<file path="src/rtl/key_input_conditioner.sv">
// ---------------------------------------------------------------------------
// key_input_conditioner
//
// Front end between the raw DE-series KEY[3:0] push buttons and the game
// control FSM. Each key is synchronised and debounced. The highest-priority
// held key (up > down > left > right) becomes a sticky move request. A
// request stays asserted until control acknowledges it, so no debounced
// press is lost while control is busy drawing.
//
// Configuration macro:
//   KEY_AUTOREPEAT_EN  defined   -> a held key re-requests after REPEAT_DELAY
//                                   cycles, then every REPEAT_RATE cycles.
//                      undefined -> one move per press; REPEAT_* unused.
//
// Ports:
//   clock    in   1  system clock (CLOCK_50)
//   reset    in   1  asynchronous, active-high reset
//   key_n    in   4  raw keys, active-low, asynchronous
//                    [3]=up [2]=down [1]=left [0]=right
//   req_ack  in   1  control is executing a move
//   c_up     out  1  registered move-up request
//   c_down   out  1  registered move-down request
//   c_left   out  1  registered move-left request
//   c_right  out  1  registered move-right request
//   held     out  4  debounced pressed level per key, active-high,
//                    same bit order as key_n
// ---------------------------------------------------------------------------
module key_input_conditioner #(
    parameter int DEBOUNCE_CYCLES = 500000,
    parameter int REPEAT_DELAY    = 25000000,
    parameter int REPEAT_RATE     = 5000000,
    parameter int CNT_W           = 25
) (
    input  logic       clock,
    input  logic       reset,
    input  logic [3:0] key_n,
    input  logic       req_ack,
    output logic       c_up,
    output logic       c_down,
    output logic       c_left,
    output logic       c_right,
    output logic [3:0] held
);

    typedef enum logic [1:0] {
        S_IDLE = 2'd0,
        S_PEND = 2'd1,
        S_HOLD = 2'd2
    } state_t;

    // Largest count any counter must reach; elaboration stops if CNT_W is too narrow.
    localparam longint MAX_CNT =
        (DEBOUNCE_CYCLES > REPEAT_DELAY)
            ? ((DEBOUNCE_CYCLES > REPEAT_RATE) ? longint'(DEBOUNCE_CYCLES) : longint'(REPEAT_RATE))
            : ((REPEAT_DELAY    > REPEAT_RATE) ? longint'(REPEAT_DELAY)    : longint'(REPEAT_RATE));

    if (MAX_CNT >= (longint'(1) << CNT_W)) begin : g_cnt_w_too_small
        $error("key_input_conditioner: CNT_W too small for the configured counts");
    end

    localparam logic [CNT_W-1:0] DB_LAST = CNT_W'(DEBOUNCE_CYCLES - 1);

    // ------------------------------------------------------------------
    // Synchroniser: two flops per key, reset to the released (high) level
    // so that no phantom press appears when reset is released.
    // ------------------------------------------------------------------
    logic [3:0] r_sync1;
    logic [3:0] r_sync2;
    logic [3:0] w_synced;

    // NOTE: clocked state uses non-blocking (<=) so every flop samples the
    // pre-edge value of the others; blocking here would collapse the chain.
    always_ff @(posedge clock or posedge reset) begin
        if (reset) begin
            r_sync1 <= '1;
            r_sync2 <= '1;
        end else begin
            r_sync1 <= key_n;
            r_sync2 <= r_sync1;
        end
    end

    assign w_synced = ~r_sync2;

    // ------------------------------------------------------------------
    // Debounce: a key's counter runs only while its synced level disagrees
    // with the debounced level. The level flips once the disagreement has
    // persisted for DEBOUNCE_CYCLES consecutive samples.
    // ------------------------------------------------------------------
    logic [3:0]       r_db;
    logic [CNT_W-1:0] r_db_cnt [4];

    // NOTE: the counter array is only four registers, not a RAM, so it is
    // reset together with the levels to guarantee a clean start.
    always_ff @(posedge clock or posedge reset) begin
        if (reset) begin
            r_db <= '0;
            for (int i = 0; i < 4; i++) begin
                r_db_cnt[i] <= '0;
            end
        end else begin
            for (int i = 0; i < 4; i++) begin
                if (w_synced[i] == r_db[i]) begin
                    r_db_cnt[i] <= '0;
                end else if (r_db_cnt[i] == DB_LAST) begin
                    r_db[i]     <= w_synced[i];
                    r_db_cnt[i] <= '0;
                end else begin
                    r_db_cnt[i] <= r_db_cnt[i] + 1'b1;
                end
            end
        end
    end

    assign held = r_db;

    // ------------------------------------------------------------------
    // Priority select: one-hot of the highest-priority held key.
    // ------------------------------------------------------------------
    logic [3:0] w_dir;

    // NOTE: every always_comb output gets a default before any branch, so
    // no path leaves it unassigned and no latch is inferred.
    always_comb begin
        w_dir = 4'b0000;
        if      (r_db[3]) w_dir = 4'b1000;
        else if (r_db[2]) w_dir = 4'b0100;
        else if (r_db[1]) w_dir = 4'b0010;
        else if (r_db[0]) w_dir = 4'b0001;
    end

    // ------------------------------------------------------------------
    // Request FSM
    // ------------------------------------------------------------------
    state_t     r_state;
    state_t     w_state_next;
    logic [3:0] r_dir;        // key the current request belongs to
    logic [3:0] w_dir_next;
    logic [3:0] r_req;        // registered c_* outputs, one-hot or zero
    logic [3:0] w_req_next;

`ifdef KEY_AUTOREPEAT_EN
    logic [CNT_W-1:0] r_timer;
    logic [CNT_W-1:0] w_timer_next;
    logic [CNT_W-1:0] r_reload;   // timer value to use once the pending request is acked
    logic [CNT_W-1:0] w_reload_next;
`endif

    always_ff @(posedge clock or posedge reset) begin
        if (reset) begin
            r_state  <= S_IDLE;
            r_dir    <= '0;
            r_req    <= '0;
`ifdef KEY_AUTOREPEAT_EN
            r_timer  <= '0;
            r_reload <= '0;
`endif
        end else begin
            r_state  <= w_state_next;
            r_dir    <= w_dir_next;
            r_req    <= w_req_next;
`ifdef KEY_AUTOREPEAT_EN
            r_timer  <= w_timer_next;
            r_reload <= w_reload_next;
`endif
        end
    end

    always_comb begin
        w_state_next  = r_state;
        w_dir_next    = r_dir;
        w_req_next    = r_req;
`ifdef KEY_AUTOREPEAT_EN
        w_timer_next  = r_timer;
        w_reload_next = r_reload;
`endif
        case (r_state)
            S_IDLE: begin
                w_req_next = '0;
                if (w_dir != 4'b0000) begin
                    w_dir_next    = w_dir;
                    w_req_next    = w_dir;
`ifdef KEY_AUTOREPEAT_EN
                    w_reload_next = CNT_W'(REPEAT_DELAY);
`endif
                    w_state_next  = S_PEND;
                end
            end

            // Request is held even if the key is released meanwhile.
            S_PEND: begin
                if (req_ack) begin
                    w_req_next   = '0;
`ifdef KEY_AUTOREPEAT_EN
                    w_timer_next = r_reload;
`endif
                    w_state_next = S_HOLD;
                end
            end

            // Release of the latched key wins over an expiring timer.
            S_HOLD: begin
                if ((r_dir & r_db) == 4'b0000) begin
                    w_state_next = S_IDLE;
`ifdef KEY_AUTOREPEAT_EN
                end else if (r_timer == '0) begin
                    // The latched key is still held, so w_dir is non-zero here.
                    w_dir_next    = w_dir;
                    w_req_next    = w_dir;
                    w_reload_next = CNT_W'(REPEAT_RATE);
                    w_state_next  = S_PEND;
                end else begin
                    w_timer_next = r_timer - 1'b1;
`endif
                end
            end

            default: begin
                w_req_next   = '0;
                w_state_next = S_IDLE;
            end
        endcase
    end

    assign c_up    = r_req[3];
    assign c_down  = r_req[2];
    assign c_left  = r_req[1];
    assign c_right = r_req[0];

endmodule

</file>
<file path="config.mk">
export PLATFORM = asap7
export DESIGN_NAME = key_input_conditioner
export DESIGN_NICKNAME = d
export VERILOG_FILES = /design/src/rtl/key_input_conditioner.sv
export SDC_FILE = /design/constraint.sdc
export NUM_CORES = 1
export LEC_CHECK = 0
export CELL_PAD_IN_SITES_DETAIL_PLACEMENT = 0
export CELL_PAD_IN_SITES_GLOBAL_PLACEMENT = 2
export CORE_AREA = 2.5 2.5 15.9 16.1
export CORNER = BC
export DETAILED_ROUTE_END_ITERATION = 12
export DIE_AREA = 0 0 18.4 18.6
export DONT_BUFFER_PORTS = 1
export GPL_TIMING_DRIVEN = 1
export PLACE_DENSITY = 0.95
export SLEW_MARGIN = 20
export SYNTH_ARGS = -nofsm -noshare
export SYNTH_HDL_FRONTEND = slang
export SYNTH_SLANG_ARGS = --single-unit
</file>
<file path="constraint.sdc">
# times in ps, capacitances in fF
create_clock -name clock -period 806 [get_ports clock]
set_clock_uncertainty 10 [all_clocks]
set_input_delay 80.6 -clock clock [delete_from_list [all_inputs] [get_ports clock]]
set_output_delay 80.6 -clock clock [all_outputs]
set_load 1 [all_outputs]
</file>
<file path="asap7_excerpts/config.mk">
# Excerpt of asap7/config.mk
# A value set with ?= is a default, which the design's own settings replace.
export DONT_USE_CELLS          = *x1p*_ASAP7* *xp*_ASAP7*
export DONT_USE_CELLS          += SDF* ICG*
export PLACE_DENSITY ?= 0.60
export MIN_ROUTING_LAYER       ?= M2
export MIN_CLK_ROUTING_LAYER   ?= M4
export MAX_ROUTING_LAYER       ?= M7
</file>
<file path="asap7_excerpts/tech.lef">
# Excerpt of asap7/lef/asap7_tech_1x_201209.lef
LAYER M1
  TYPE ROUTING ;
  DIRECTION VERTICAL ;
  PITCH 0.036 ;
  WIDTH 0.018 ;
END M1
LAYER M2
  TYPE ROUTING ;
  DIRECTION HORIZONTAL ;
  WIDTH 0.018 ;
  PITCH 0.045 0.036 ;
END M2
LAYER M3
  TYPE ROUTING ;
  DIRECTION VERTICAL ;
  PITCH 0.036 ;
  WIDTH 0.018 ;
END M3
LAYER M4
  TYPE ROUTING ;
  DIRECTION HORIZONTAL ;
  PITCH 0.048 ;
  WIDTH 0.024 ;
END M4
LAYER M5
  TYPE ROUTING ;
  DIRECTION VERTICAL ;
  PITCH 0.048 ;
  WIDTH 0.024 ;
END M5
LAYER M6
  TYPE ROUTING ;
  DIRECTION HORIZONTAL ;
  PITCH 0.064 ;
  WIDTH 0.032 ;
END M6
LAYER M7
  TYPE ROUTING ;
  DIRECTION VERTICAL ;
  PITCH 0.064 ;
  WIDTH 0.032 ;
  TYPE ROUTING ;
  DIRECTION VERTICAL ;
END M7
# Excerpt of asap7/lef/asap7sc7p5t_28_R_1x_220121a.lef
SITE asap7sc7p5t
  CLASS CORE ;
  SIZE 0.054 BY 0.270 ;
END asap7sc7p5t
</file>
<file path="asap7_excerpts/setRC.tcl">
# Excerpt of asap7/setRC.tcl
# Resistance in kohm and capacitance in fF, per um of wire. Final timing uses extracted values instead.
set_layer_rc -layer M2 -resistance 4.62311E-02 -capacitance 1.84542E-01
set_layer_rc -layer M3 -resistance 3.63251E-02 -capacitance 1.53955E-01
set_layer_rc -layer M4 -resistance 2.03083E-02 -capacitance 1.89434E-01
set_layer_rc -layer M5 -resistance 1.93005E-02 -capacitance 1.71593E-01
set_layer_rc -layer M6 -resistance 1.18619E-02 -capacitance 1.76146E-01
set_layer_rc -layer M7 -resistance 1.25311E-02 -capacitance 1.47030E-01
set_wire_rc -signal -resistance 3.23151E-02 -capacitance 1.73323E-01
set_wire_rc -clock -resistance 5.13971E-02 -capacitance 1.44549E-01
</file>
<file path="asap7_excerpts/cells.lib">
/* An excerpt, not the whole library; the values are those that the flow read. It holds, for a
   selection of cell families, the type with the most total area after synthesis (run 1). It also
   covers part of the worst setup path after synthesis (run 1). Delay tables are given for some arcs
   of that path, cut to the rows and columns near its slews and loads. The other tables are samples,
   cut to their first index points. All files have the units and conditions of the first. Other
   cells, attributes and tables are omitted. */
/* asap7/lib/NLDM/asap7sc7p5t_INVBUF_RVT_FF_nldm_220122.lib.gz */
library (asap7sc7p5t_INVBUF_RVT_FF_nldm_211120) {
  delay_model : table_lookup;
  capacitive_load_unit (1,ff);
  leakage_power_unit : "1pW";
  time_unit : "1ps";
  voltage_unit : "1V";
  nom_temperature : 0;
  nom_voltage : 0.77;
  operating_conditions (PVT_0P77V_0C) {
    process : 1;
    temperature : 0;
    voltage : 0.77;
  }
  lu_table_template (delay_template_7x7_x1) {
    variable_1 : input_net_transition;
    variable_2 : total_output_net_capacitance;
  }
  cell (BUFx6f_ASAP7_75t_R) {
    area : 0.1458;
    pin (Y) {
      direction : output;
      function : "A";
      timing () {
        related_pin : "A";
        timing_sense : positive_unate;
        timing_type : combinational;
        cell_fall (delay_template_7x7_x1) {
          index_1 ("5, 10, 20");
          index_2 ("5.76, 11.52");
          values ( \
            "13.293, 16.0337", \
            "14.9841, 17.745", \
            "18.0847, 20.795" \
          );
        }
      }
    }
    pin (A) {
      direction : input;
      capacitance : 1.33316;
    }
  }
}
/* asap7/lib/NLDM/asap7sc7p5t_SIMPLE_RVT_FF_nldm_211120.lib.gz */
library (asap7sc7p5t_SIMPLE_RVT_FF_nldm_250407) {
  lu_table_template (delay_template_7x7) {
    variable_1 : input_net_transition;
    variable_2 : total_output_net_capacitance;
  }
  cell (AND2x2_ASAP7_75t_R) {
    area : 0.08748;
    pin (Y) {
      direction : output;
      function : "(A * B)";
      timing () {
        related_pin : "B";
        timing_sense : positive_unate;
        timing_type : combinational;
        cell_rise (delay_template_7x7) {
          index_1 ("5, 10");
          index_2 ("1.44, 2.88");
          values ( \
            "14.5526, 17.064", \
            "16.0074, 18.5079" \
          );
        }
      }
    }
    pin (A) {
      direction : input;
      capacitance : 0.565527;
    }
    pin (B) {
      direction : input;
      capacitance : 0.577011;
    }
  }
  cell (AND3x1_ASAP7_75t_R) {
    area : 0.08748;
    cell_leakage_power : 64.4823;
    leakage_power () {
      value : 64.4823;
    }
    pin (Y) {
      direction : output;
      function : "(A * B * C)";
    }
    pin (A) {
      direction : input;
      capacitance : 0.653322;
    }
    pin (B) {
      direction : input;
      capacitance : 0.612447;
    }
    pin (C) {
      direction : input;
      capacitance : 0.645417;
    }
  }
  cell (NAND2x1_ASAP7_75t_R) {
    area : 0.08748;
    cell_leakage_power : 73.0228;
    leakage_power () {
      value : 73.0228;
    }
    pin (Y) {
      direction : output;
      function : "(!A) + (!B)";
    }
    pin (A) {
      direction : input;
      capacitance : 1.07898;
    }
    pin (B) {
      direction : input;
      capacitance : 1.08055;
    }
  }
  cell (OR3x1_ASAP7_75t_R) {
    area : 0.08748;
    pin (Y) {
      direction : output;
      function : "(A) + (B) + (C)";
      timing () {
        related_pin : "B";
        timing_sense : positive_unate;
        timing_type : combinational;
        cell_fall (delay_template_7x7) {
          index_1 ("5, 10, 20, 40, 80");
          index_2 ("1.44, 2.88, 5.76");
          values ( \
            "21.7814, 26.0397, 33.4254", \
            "22.8326, 27.0857, 34.4821", \
            "25.0305, 29.2927, 36.6892", \
            "28.6273, 33.0291, 40.5594", \
            "34.216, 38.7115, 46.3394" \
          );
        }
      }
    }
    pin (A) {
      direction : input;
      capacitance : 0.653695;
    }
    pin (B) {
      direction : input;
      capacitance : 0.613187;
    }
    pin (C) {
      direction : input;
      capacitance : 0.646268;
    }
  }
  cell (OR5x1_ASAP7_75t_R) {
    area : 0.11664;
    pin (Y) {
      direction : output;
      function : "(A) + (B) + (C) + (D) + (E)";
      timing () {
        related_pin : "A";
        timing_sense : positive_unate;
        timing_type : combinational;
        cell_fall (delay_template_7x7) {
          index_1 ("10, 20, 40, 80");
          index_2 ("0.72, 1.44");
          values ( \
            "25.8202, 29.002", \
            "28.3299, 31.511", \
            "33.325, 36.5633", \
            "40.8286, 43.9722" \
          );
        }
      }
    }
    pin (A) {
      direction : input;
      capacitance : 0.56734;
    }
    pin (B) {
      direction : input;
      capacitance : 0.522478;
    }
    pin (C) {
      direction : input;
      capacitance : 0.520474;
    }
    pin (D) {
      direction : input;
      capacitance : 0.52088;
    }
    pin (E) {
      direction : input;
      capacitance : 0.561649;
    }
  }
  cell (XOR2x2_ASAP7_75t_R) {
    area : 0.16038;
    pin (Y) {
      direction : output;
      function : "(A * !B) + (!A * B)";
      timing () {
        related_pin : "B";
        timing_sense : non_unate;
        timing_type : combinational;
        cell_rise (delay_template_7x7) {
          index_1 ("10, 20, 40");
          index_2 ("1.44, 2.88, 5.76");
          values ( \
            "25.3921, 28.0178, 32.4869", \
            "28.3523, 30.9757, 35.4471", \
            "32.7811, 35.3928, 39.8584" \
          );
        }
      }
    }
    pin (A) {
      direction : input;
      capacitance : 0.995826;
    }
    pin (B) {
      direction : input;
      capacitance : 1.08174;
    }
  }
}
/* asap7/lib/NLDM/asap7sc7p5t_SEQ_RVT_FF_nldm_220123.lib */
library (asap7sc7p5t_SEQ_RVT_FF_nldm_220123) {
  lu_table_template (delay_template_7x7) {
    variable_1 : input_net_transition;
    variable_2 : total_output_net_capacitance;
  }
  power_lut_template (passive_power_template_7x1) {
    variable_1 : input_transition_time;
  }
  cell (DFFASRHQNx1_ASAP7_75t_R) {
    area : 0.37908;
    leakage_power () {
      value : 190.671;
    }
    pin (QN) {
      direction : output;
      function : "IQN";
      timing () {
        related_pin : "CLK";
        timing_sense : non_unate;
        timing_type : rising_edge;
        cell_fall (delay_template_7x7) {
          index_1 ("5, 10, 20");
          index_2 ("1.44, 2.88, 5.76");
          values ( \
            "40.4407, 46.7566, 56.3899", \
            "41.9779, 48.2945, 57.9249", \
            "44.7739, 51.0991, 60.73" \
          );
        }
      }
    }
    pin (CLK) {
      direction : input;
      capacitance : 0.503152;
      internal_power () {
        when : "(!D * !RESETN * !SETN * !QN)";
        rise_power (passive_power_template_7x1) {
          index_1 ("5, 10");
          values ( \
            "0.3345, 0.32966" \
          );
        }
      }
    }
    pin (D) {
      direction : input;
      capacitance : 0.623429;
    }
    pin (RESETN) {
      direction : input;
      capacitance : 0.802909;
    }
    pin (SETN) {
      direction : input;
      capacitance : 1.16446;
    }
    ff (IQN,IQNN) {
      clear : "!SETN";
      clocked_on : "CLK";
      next_state : "!D";
      preset : "!RESETN";
    }
  }
}
</file>
## Cells and area after synthesis (run 1), for the excerpt's cell types

Cells by type:

| library cell | number | total area (sq um) |
|---|---|---|
| DFFASRHQNx1 | 122 | 46.248 |
| AND3x1 | 76 | 6.648 |
| NAND2x1 | 69 | 6.036 |
| OR3x1 | 46 | 4.024 |
| XOR2x2 | 11 | 1.764 |
| AND2x2 | 16 | 1.400 |
| OR5x1 | 9 | 1.050 |
| BUFx6f | 2 | 0.292 |
| other types (26) | 188 | 17.977 |
| all cells | 539 | 85.439 |

## Worst setup path after synthesis (run 1), arc by arc

OpenSTA, ideal clock, no wires.

- Path kind: register to register
- Clock arrival at the launching flip-flop: 0.0 ps

Arc by arc:

| library cell | pins | transitions | slew at the input (ps) | load (fF) | cell delay (ps) | arrival at the output (ps) |
|---|---|---|---|---|---|---|
| DFFASRHQNx1 | CLK -> QN | rise -> fall | 0.0 | 3.99 | 48.9 | 48.9 |
| OR5x1 | A -> Y | fall -> fall | 32.1 | 1.33 | 34.1 | 83.0 |
| BUFx6f | A -> Y | fall -> fall | 14.9 | 5.87 | 16.6 | 99.6 |
| OR3x1 | B -> Y | fall -> fall | 8.6 | 4.30 | 30.4 | 130.0 |
| OR3x1 | B -> Y | fall -> fall | 25.8 | 5.13 | 36.2 | 166.2 |
| XOR2x2 | B -> Y | fall -> rise | 29.7 | 0.58 | 28.9 | 195.1 |
| AND2x2 | B -> Y | rise -> rise | 6.9 | 0.62 | 13.7 | 208.8 |

- Arrival: 208.8 ps
- Data required time: 781.4 ps
- Setup slack: 572.6 ps

==> out/metrics.csv, run 1 <==
stage;metric;value;unit
placement;port_buffers;0;
floorplan;core_area;176.5;um2
clocking;cts_max_path_buffers;2;
setup_path;r2r_setup_slack;553;ps
setup_path;cp.required;842;ps
logic_synthesis;synth_cells;539;
setup_path;end_kind;flip-flop;
logic_synthesis;synthesis.area;85.44;um2
finish;area_delta_synth_final;15.09;%
clocking;cts_tree;done;
timing;min_period_over_period;31.39;%
timing;setup_violations;0;
timing;maxSlewHeadroom;75.60;%
timing;tns;0;ps
grt;grt_max_degree;92;
finish;diodes;0;
placement;hpwl;969.2;um
logic_synthesis;seq_area_frac_synth;54.13;%
clocking;htreeDepth;4;
pwr;peakVddDrop;0.001795;V
pwr;p_leak;43.56;nW
floorplan;die-area;342.2;um2
setup_path;path_cells;OR5x1 -> OR3x1 -> OR3x1 -> XOR2x2 -> AND2x2;
timing;final.min_clock_period;253.0;ps
finish;multiInputGateArea;36.25;um2
finish;final_util;55.72;%
grt;track_usage;5.196;%
logic_synthesis;synth-async-reset-ratio;100.0;%
floorplan;die_w;18.40;um
drt;finalWirelength;1.415;mm
grt;grt_overflow;0;
setup_path;critPathTopFamily;simple AND/OR/NAND/NOR gates;
setup_path;critPathBufInv;0;
drt;drc;0;
finish;nets;674;
timing;rsz0062_at_grt;false;
setup_path;cp.arrival;289;ps
logic_synthesis;syn_avg_cell_area;0.1585;um2
setup_path;cp-start-kind;flip-flop;
floorplan;row_count;49;
logic_synthesis;ys_ff_latch;122;
clocking;cts_inserted_buffers;17;
job;max_cap_violations;0;
grt;grt_pass1_vias;5033;
setup_path;cpMostUsedCell;OR3x1;
timing;hold_slack;6.792;ps
drt;wl_m2;546;um
drt;drt_first_iter_violations;221;
setup_path;crit_fanout;8;
timing;timing.fmax;3953;MHz
drt;vias;5424;
drt;wl_per_cell;1.819;um
setup_path;crit_path_start;r_db_cnt[75];
setup_path;cp_slowest_cell;DFFASRHQNx1;
clocking;cts_resized;0;
drt;m3WireLength;723;um
worst_hold_path;worstHoldStart;key_n[2];
finish;final_area;98.33;um2
worst_hold_path;holdCritPathClass;input pin to flip-flop;
placement;gp_congestion;0.5425;
finish;ff_latch_area;46.25;um2
setup_path;cp_slowest_stage_delay;53;ps
drt;viasPerCell;6.972;
grt;grt_pass1_wl;2.382;mm
drt;dr_wl_m4;103;um
floorplan;io_pins;15;
placement;post_dp_cell_area;91.99;um2
logic_synthesis;synth_cell_types;34;
drt;ant_nets;0;
setup_path;worstReg2RegStart;r_db_cnt[75];
floorplan;start_util;48.42;%
clocking;clk_pin_slew_worst_paths;11;ps
clocking;cts_sinks;122;
floorplan;chipHeight;18.60;um
logic_synthesis;yosys_warnings;1;
clocking;clkLatencyLatePin;62;ps
timing;final-max-slew-violation-count;0;
timing;hold_viol;0;
run_status;status;complete, no violations;
pwr;total_power;0.0004231;W
finish;fillers;888;
setup_path;crit_type;flip-flop to flip-flop;
finish;final_layout_size_suffix_gt1_share;17.65;%
clocking;cts_setup_buffers;0;
logic_synthesis;synth_ff_type;DFFASRHQNx1;
timing;max_slew.worst_pin.slew;78.08;ps
drt;drt-pass1-iter-count;3;
pwr;p_per_area;4303;mW/mm2
clocking;cts-root-buf;BUFx4;
report_power, final:
part	total, W	switching, W	internal [W]
combinational	0.0000231	0.0000161	0.00000704
sequential	0.000137	0.00000323	0.000133
clock	0.000263	0.0000977	0.000166
total	0.000423	0.000117	0.000306
per-stage QoR:
step	setup WS [ps]	cells
2_1_floorplan	389.6	660
3_3_place_gp	558.2	739
3_5_place_dp	557.5	739
4_1_cts	553.8	775
5_1_grt	544.5	778
6_report	553.0	778
cells in the mapped netlist, types with 4 or more instances:
cell / n / area share [%]
DFFASRHQNx1: 122 / 54
AND3x1: 76 / 7.8
NAND2x1: 69 / 7.1
OR3x1: 46 / 4.7
OAI21x1: 29 / 4.0
OR4x1: 28 / 3.3
INVx1: 27 / 1.4
OR2x2: 27 / 2.8
AND2x2: 16 / 1.6
BUFx2: 12 / 1.0
AND4x1: 11 / 1.3
XOR2x2: 11 / 2.1
OR5x1: 9 / 1.2
OA211x2: 7 / 0.96
OA21x2: 7 / 0.84
AOI21x1: 6 / 0.82
BUFx3: 5 / 0.51
XNOR2x2: 4 / 0.75
state kept, by name (all words and copies together) (netlist names):
signal and count:
r_sync2 4, r_state 2, r_dir 4, held 4
r_db_cnt 100, r_req 4, r_sync1 4
worst register-to-register path: cells and delay by family, from the launching register on:
family | cells | stage delay (ps)
flip-flops | 1 | 53
AND/OR/NAND/NOR | 4 | 143
XOR/XNOR | 1 | 31
cell families after synthesis:
| group | share of synthesized area, % |
|---|---|
| DFF | 54.13 |
| other | 0.05119 |
| buffers and inverters | 3.396 |
| and+or+nand+nor | 31.40 |
| xor gates and xnor gates | 3.020 |
| AOI/OAI and AO/OA | 8.003 |
routing by layer:
| metal | global-route usage [%] | up-vias | share of wire (%) |
|---|---|---|---|
| M1 | - | 2029 | - |
| M2 | 11.16 | 3130 | 39 |
| M3 | 10.48 | 236 | 51 |
| M4 | 2.019 | 29 | 7.3 |
| M5 | 1.715 | 0 | 2.9 |
| M6 | 0 | 0 | 0 |
| M7 | 0 | - | 0 |
final timing paths:
path                                endpoint  cells past startpoint
min in group asynchronous       r_db_cnt[42]                      2
worst max-delay path            r_db_cnt[97]                      5
worst max register to register  r_db_cnt[97]                      5
worst min-delay path              r_sync1[2]                      1
worst min register to register    r_sync2[1]                      1
max in group asynchronous         r_sync2[1]                      4
cell usage in the layout, fill, tap and decap left out, types with 4 or more instances in the layout:
cell           n
DFFASRHQNx1  122
TIEHIx1      122
AND3x1        76
NAND2x1       69
OR3x1         46
OAI21x1       29
OR4x1         28
OR2x2         27
INVx1         26
AND2x2        16
BUFx10        16
AND4x1        11
XOR2x2        11
OR5x1          9
OA21x2         7
OA211x2        7
AOI21x1        6
BUFx2          6
INVx3          5
XNOR2x2        4
cell type report:
cell class / instances / share of cell area [%]
Multi-Input combinational cell: 369 / 36.86
Clock inverter: 8 / 0.6821
Tie cell: 122 / 5.427
Inverter: 27 / 1.231
Sequential cell: 122 / 47.03
Tap cell: 98 / 2.906
Timing Repair Buffer: 8 / 1.112
Clock buffer: 24 / 4.745
repair_timing:
item,4_1_cts,5_1_grt
endpoints found under the setup margin,0,0
endpoints found under the hold margin,4,9
hold buffers,4,1
No activity file was read; power rests on OpenSTA's default activity.
==> run 2, diff against run 1 <==
--- a/config.mk
+++ b/config.mk
@@ -7,13 +7,13 @@
 export LEC_CHECK = 0
 export CELL_PAD_IN_SITES_DETAIL_PLACEMENT = 0
 export CELL_PAD_IN_SITES_GLOBAL_PLACEMENT = 2
-export CORE_AREA = 2.5 2.5 15.9 16.1
+export CORE_AREA = 2.5 2.5 16.4 16.6
 export CORNER = BC
 export DETAILED_ROUTE_END_ITERATION = 12
-export DIE_AREA = 0 0 18.4 18.6
+export DIE_AREA = 0 0 18.9 19.1
 export DONT_BUFFER_PORTS = 1
 export GPL_TIMING_DRIVEN = 1
-export PLACE_DENSITY = 0.95
+export PLACE_DENSITY = 0.91
 export SLEW_MARGIN = 20
 export SYNTH_ARGS = -nofsm -noshare
 export SYNTH_HDL_FRONTEND = slang
==> constraint.sdc (replaced) <==
# times in ps, capacitances in fF
create_clock -name clock -period 260 [get_ports clock]
set_clock_uncertainty 10 [all_clocks]
set_input_delay 26 -clock clock [delete_from_list [all_inputs] [get_ports clock]]
set_output_delay 26 -clock clock [all_outputs]
set_load 1 [all_outputs]
==> run 2 against run 1 <==
Critical path depth did not move. Register-to-register slack got worse by 530 ps. Sequential cell count did not move. Largest cell class unchanged. Combinational power rose to 3.5 times the previous value.
==> out/metrics.csv, run 2 (synthesized netlist as in run 1, its figures left out) <==
stage;metric;value;unit
timing;tns;0;ps
worst_hold_path;holdCritPathClass;input pin to asynchronous set/reset pin;
floorplan;io_pins;15;
pwr;p_per_area;12840;mW/mm2
pwr;p_clk_share;61.2;%
floorplan;start_util;44.88;%
clocking;clkLatencyLatePin;62;ps
job;max_cap_violations;0;
timing;hold_viol;0;
drt;viasPerCell;6.835;
drt;drt_first_iter_violations;102;
setup_path;crit_type;flip-flop to flip-flop;
pwr;total_power;0.001299;W
pwr;intPower;0.0009300;W
pwr;switching_share;28.42;%
grt;track_usage;5.022;%
timing;max_slew.worst_pin.slew;168.2;ps
finish;multiInputGateArea;36.25;um2
drt;ant_nets;0;
drt;wl_m2;553;um
pwr;combPwrFrac;6.3;%
finish;largest-register;r_db_cnt;
clocking;cts_max_path_buffers;2;
pwr;p_sw;0.0003693;W
clocking;cts_tree;done;
placement;place_ws;24.19;ps
placement;gp_congestion;0.5575;
setup_path;worstReg2RegStart;r_db_cnt[1];
floorplan;die_w;18.90;um
floorplan;row_count;51;
clocking;clk_pin_slew_worst_paths;11;ps
finish;nets;718;
setup_path;end_kind;flip-flop;
finish;final_layout_size_suffix_gt1_share;22.65;%
clocking;cts_sinks;122;
grt;grt_overflow;0;
finish;ff_latch_area;46.25;um2
drt;wl_per_cell;1.788;um
drt;m3WireLength;768;um
timing;final-max-slew-violation-count;0;
grt;grt_pass1_wl;2.458;mm
timing;timing.fmax;4164;MHz
timing;maxSlewHeadroom;47.44;%
pwr;p_leak;46.11;nW
finish;largest_reg_flops;100;
clocking;cts_inserted_buffers;17;
drt;drc;0;
floorplan;chipHeight;19.10;um
floorplan;core_area;190.4;um2
timing;final.min_clock_period;240.1;ps
setup_path;cp.arrival;276;ps
timing;setup_violations;0;
placement;hpwl;997.8;um
pwr;power_frac_seq;32.5;%
setup_path;cp.required;296;ps
grt;grt_max_degree;46;
drt;vias;5646;
floorplan;die-area;361.0;um2
drt;dr_wl_m4;122;um
finish;final_cell_mix;DFFASRHQNx1 (122), TIEHIx1 (122), AND3x1 (76);
grt;grt_pass1_vias;5204;
finish;fillers;972;
finish;area_delta_synth_final;18.46;%
timing;min_period_over_period;92.36;%
setup_path;crit_path_start;r_db_cnt[1];
setup_path;cp-start-kind;flip-flop;
drt;finalWirelength;1.477;mm
clocking;cts-root-buf;BUFx4;
drt;highest_layer;M5;
pwr;peakVddDrop;0.004155;V
timing;setup_ws;19.87;ps
setup_path;crit_fanout;10;
placement;port_buffers;0;
timing;rsz0062_at_grt;false;
finish;diodes;0;
clocking;cts_setup_buffers;0;
drt;drt-pass1-iter-count;4;
clocking;htreeDepth;4;
run_status;status;complete, no violations;
[run 2: through the flow]
stage | area (um2) | hold WS [ps] | instances | util, %
floorplan | 90.75 | 6.028 | 660 | -
global placement | 93.50 | 6.132 | 759 | 49.12
detailed placement | 93.50 | 6.125 | 759 | 49.12
CTS | 101.2 | 8.467 | 826 | 53.17
global route | 101.2 | 9.226 | 826 | 53.17
finish | 101.2 | 9.928 | 826 | 53.17
[run 2: worst max-delay path: stages, from the launching register on]
cell	delay (ps)
DFFASRHQNx1	52
OR5x1	42
OR4x1	49
OR3x1	31
XOR2x2	26
AND2x2	14
[run 2: path summary, 6_finish.rpt]
path                                 to  slack (ps)  cells after the start
max                        r_db_cnt[24]          20                      5
min                          r_state[0]          10                      6
max in group asynchronous    r_sync2[1]         138                      6
min in group clock             r_req[2]          11                      6
max reg2reg                r_db_cnt[24]          20                      5
min reg2reg                  r_sync2[0]          19                      1
[run 2: layout make-up]
class                      instances  area share [%]
clock buffer                      23           4.379
clock inverter                     9          0.7203
inverter                          27           1.196
multi-input combinational        369           35.81
sequential                       122           45.69
tap                              102           2.939
tie                              122           5.272
timing repair buffer              52           3.990
[run 2: routing by layer]
layer  global-route usage [%]  vias up
M3                      10.32      241
M1                          -     2116
M4                      1.995       29
M6                          0        0
M5                      1.494        0
M2                      10.63     3260
M7                          0        -
[run 2: repair_timing]
action                                 CTS  global route
gates resized for setup                  0             0
endpoints found under the hold margin   61             0
hold buffers                            35             0
[run 2: power by group through the flow]
| stage | sequential, W | clock [W] | combinational (W) |
|---|---|---|---|
| after floorplan | 0.000432 | 0 | 0.0000599 |
| after global placement | 0.000431 | 0 | 0.0000676 |
| after detailed placement | 0.000432 | 0 | 0.0000682 |
| after CTS | 0.000423 | 0.000806 | 0.0000807 |
| after global routing | 0.000423 | 0.000828 | 0.0000869 |
| final | 0.000423 | 0.000795 | 0.0000813 |
==> run 3, diff against run 2 <==
==> config.mk (replaced) <==
export PLATFORM = asap7
export DESIGN_NAME = key_input_conditioner
export DESIGN_NICKNAME = d
export VERILOG_FILES = /design/src/rtl/key_input_conditioner.sv
export SDC_FILE = /design/constraint.sdc
export NUM_CORES = 1
export LEC_CHECK = 0
export CORE_AREA = 2.5 2.5 14.9 15.1
export CORNER = BC
export DETAILED_ROUTE_END_ITERATION = 12
export DIE_AREA = 0 0 17.4 17.6
export DONT_BUFFER_PORTS = 1
export GPL_TIMING_DRIVEN = 1
export PLACE_DENSITY = 0.85
export SLEW_MARGIN = 20
export SYNTH_ARGS = -nofsm -noshare
export SYNTH_HDL_FRONTEND = slang
export SYNTH_SLANG_ARGS = --single-unit
==> run 3 against run 2 <==
Sequential share of layout area increased by 0.47 points. Total power down 0.52%. Maximum frequency rose by 0.82%. Wire length decreased by 2.5%. Highest routed layer unchanged.
==> out/metrics.csv, run 3 (synthesized netlist as in run 1, its figures left out) <==
stage;metric;value;unit
grt;track_usage;5.880;%
placement;hpwl;981.9;um
setup_path;crit_fanout;10;
setup_path;cp-start-kind;flip-flop;
timing;timing.fmax;4198;MHz
setup_path;end_kind;flip-flop;
drt;vias;5663;
finish;final_util;66.98;%
timing;final-max-slew-violation-count;0;
finish;largest_reg_flops;100;
placement;port_buffers;0;
drt;dr_wl_m4;126;um
timing;rsz0062_at_grt;false;
grt;grt_pass1_wl;2.407;mm
pwr;peakVddDrop;0.004218;V
clocking;clk_pin_slew_worst_paths;10;ps
setup_path;worstReg2RegStart;r_db_cnt[1];
setup_path;cp.arrival;275;ps
timing;maxSlewHeadroom;54.33;%
floorplan;die-area;306.2;um2
setup_path;cp_slowest_cell;DFFASRHQNx1;
finish;diodes;0;
clocking;htreeDepth;4;
floorplan;io_pins;15;
finish;area_delta_synth_final;17.27;%
setup_path;path_cells;OR5x1 -> OR4x1 -> OR3x1 -> XOR2x2 -> AND2x2;
pwr;p_per_area;12900;mW/mm2
setup_path;cp_slowest_stage_delay;51;ps
drt;drt-pass1-iter-count;4;
pwr;total_power;0.001293;W
floorplan;chipHeight;17.60;um
floorplan;core_area;149.6;um2
job;max_cap_violations;0;
finish;final_layout_size_suffix_gt1_share;21.68;%
clocking;cts_hold_buffers;30;
clocking;cts_sinks;122;
clocking;clkLatencyLatePin;62;ps
floorplan;die_w;17.40;um
timing;hold_viol;0;
drt;m3WireLength;768;um
grt;grt_overflow;0;
floorplan;row_count;45;
grt;grt_pass1_vias;5245;
setup_path;crit_path_start;r_db_cnt[1];
timing;setup_violations;0;
clocking;cts_inserted_buffers;17;
run_status;status;complete, no violations;
placement;gp_congestion;0.5529;
finish;largest-register;r_db_cnt;
drt;wl_per_cell;1.789;um
setup_path;crit_type;flip-flop to flip-flop;
clocking;cts_setup_buffers;0;
finish;final_cell_mix;DFFASRHQNx1 (122), TIEHIx1 (122), AND3x1 (76);
setup_path;critPathBufInv;0;
finish;nets;710;
pwr;p_leak;45.14;nW
drt;wl_m2;512;um
worst_hold_path;worstHoldStart;key_n[2];
clocking;cts_resized;0;
grt;grt_max_degree;45;
drt;ant_nets;0;
drt;finalWirelength;1.440;mm
worst_hold_path;holdCritPathClass;input pin to flip-flop;
floorplan;start_util;57.12;%
clocking;cts_max_path_buffers;2;
timing;max_slew.worst_pin.slew;146.1;ps
timing;tns;0;ps
clocking;cts_tree;done;
drt;drc;0;
timing;final.min_clock_period;238.2;ps
setup_path;critPathTopFamily;simple AND/OR/NAND/NOR gates;
setup_path;cp.required;297;ps
timing;min_period_over_period;91.61;%
drt;drt_first_iter_violations;144;
clocking;cts-root-buf;BUFx4;
drt;viasPerCell;7.035;
[run 3: cell count changes in the layout (fill, tap and decap cells not counted)]
cell	change
BUFx3	-8
BUFx8	+1
INVx4	-3
INVx5	-1
BUFx2	+6
INVx3	-5
BUFx6f	+1
[run 3: report_power, final]
part	internal, W	switching, W	total [W]
sequential	0.000414	0.00000961	0.000424
combinational	0.0000271	0.0000526	0.0000797
clock	0.000522	0.000267	0.000789
[run 3: tightest hold or removal path, cell delays in order]
cell and delay [ps]:
BUFx2 11, BUFx2 13, BUFx2 13, BUFx2 13, BUFx2 12
[run 3: final timing paths]
path	end	slack, ps	cells past startpoint
max	r_db_cnt[24]	22	5
min	r_sync1[2]	5	5
max reg2reg	r_db_cnt[24]	22	5
min reg2reg	r_sync2[0]	22	1
max in group asynchronous	r_sync2[1]	143	6
min in group asynchronous	r_db_cnt[28]	12	6
[run 3: layer usage]
layer	vias to the layer above	global-route usage, %	part of all wire (%)
M1	2101	-	-
M4	27	2.286	8.8
M6	0	0	0
M5	0	1.794	2.2
M7	-	0	0
M2	3240	12.33	36
M3	295	12.20	53
[run 3: layout make-up]
cell class,instances,area (um2)
Timing Repair Buffer,44,3.412
Sequential cell,122,46.25
Inverter,27,1.210
Tie cell,122,5.336
Tap cell,90,2.624
Multi-Input combinational cell,369,36.25
Clock buffer,31,5.118
Fill cell,719,49.40
[run 3: through the flow]
stage / std cells / hold WS (ps) / worst slack, ps / area (um2)
floorplan: 660 / 6.028 / 26.58 / 90.75
global placement: 740 / 6.116 / 28.64 / 92.60
detailed placement: 740 / 6.118 / 25.39 / 92.60
CTS: 801 / 0.05941 / 23.21 / 99.90
global route: 805 / 1.300 / 16.49 / 100.2
finish: 805 / 4.579 / 21.81 / 100.2
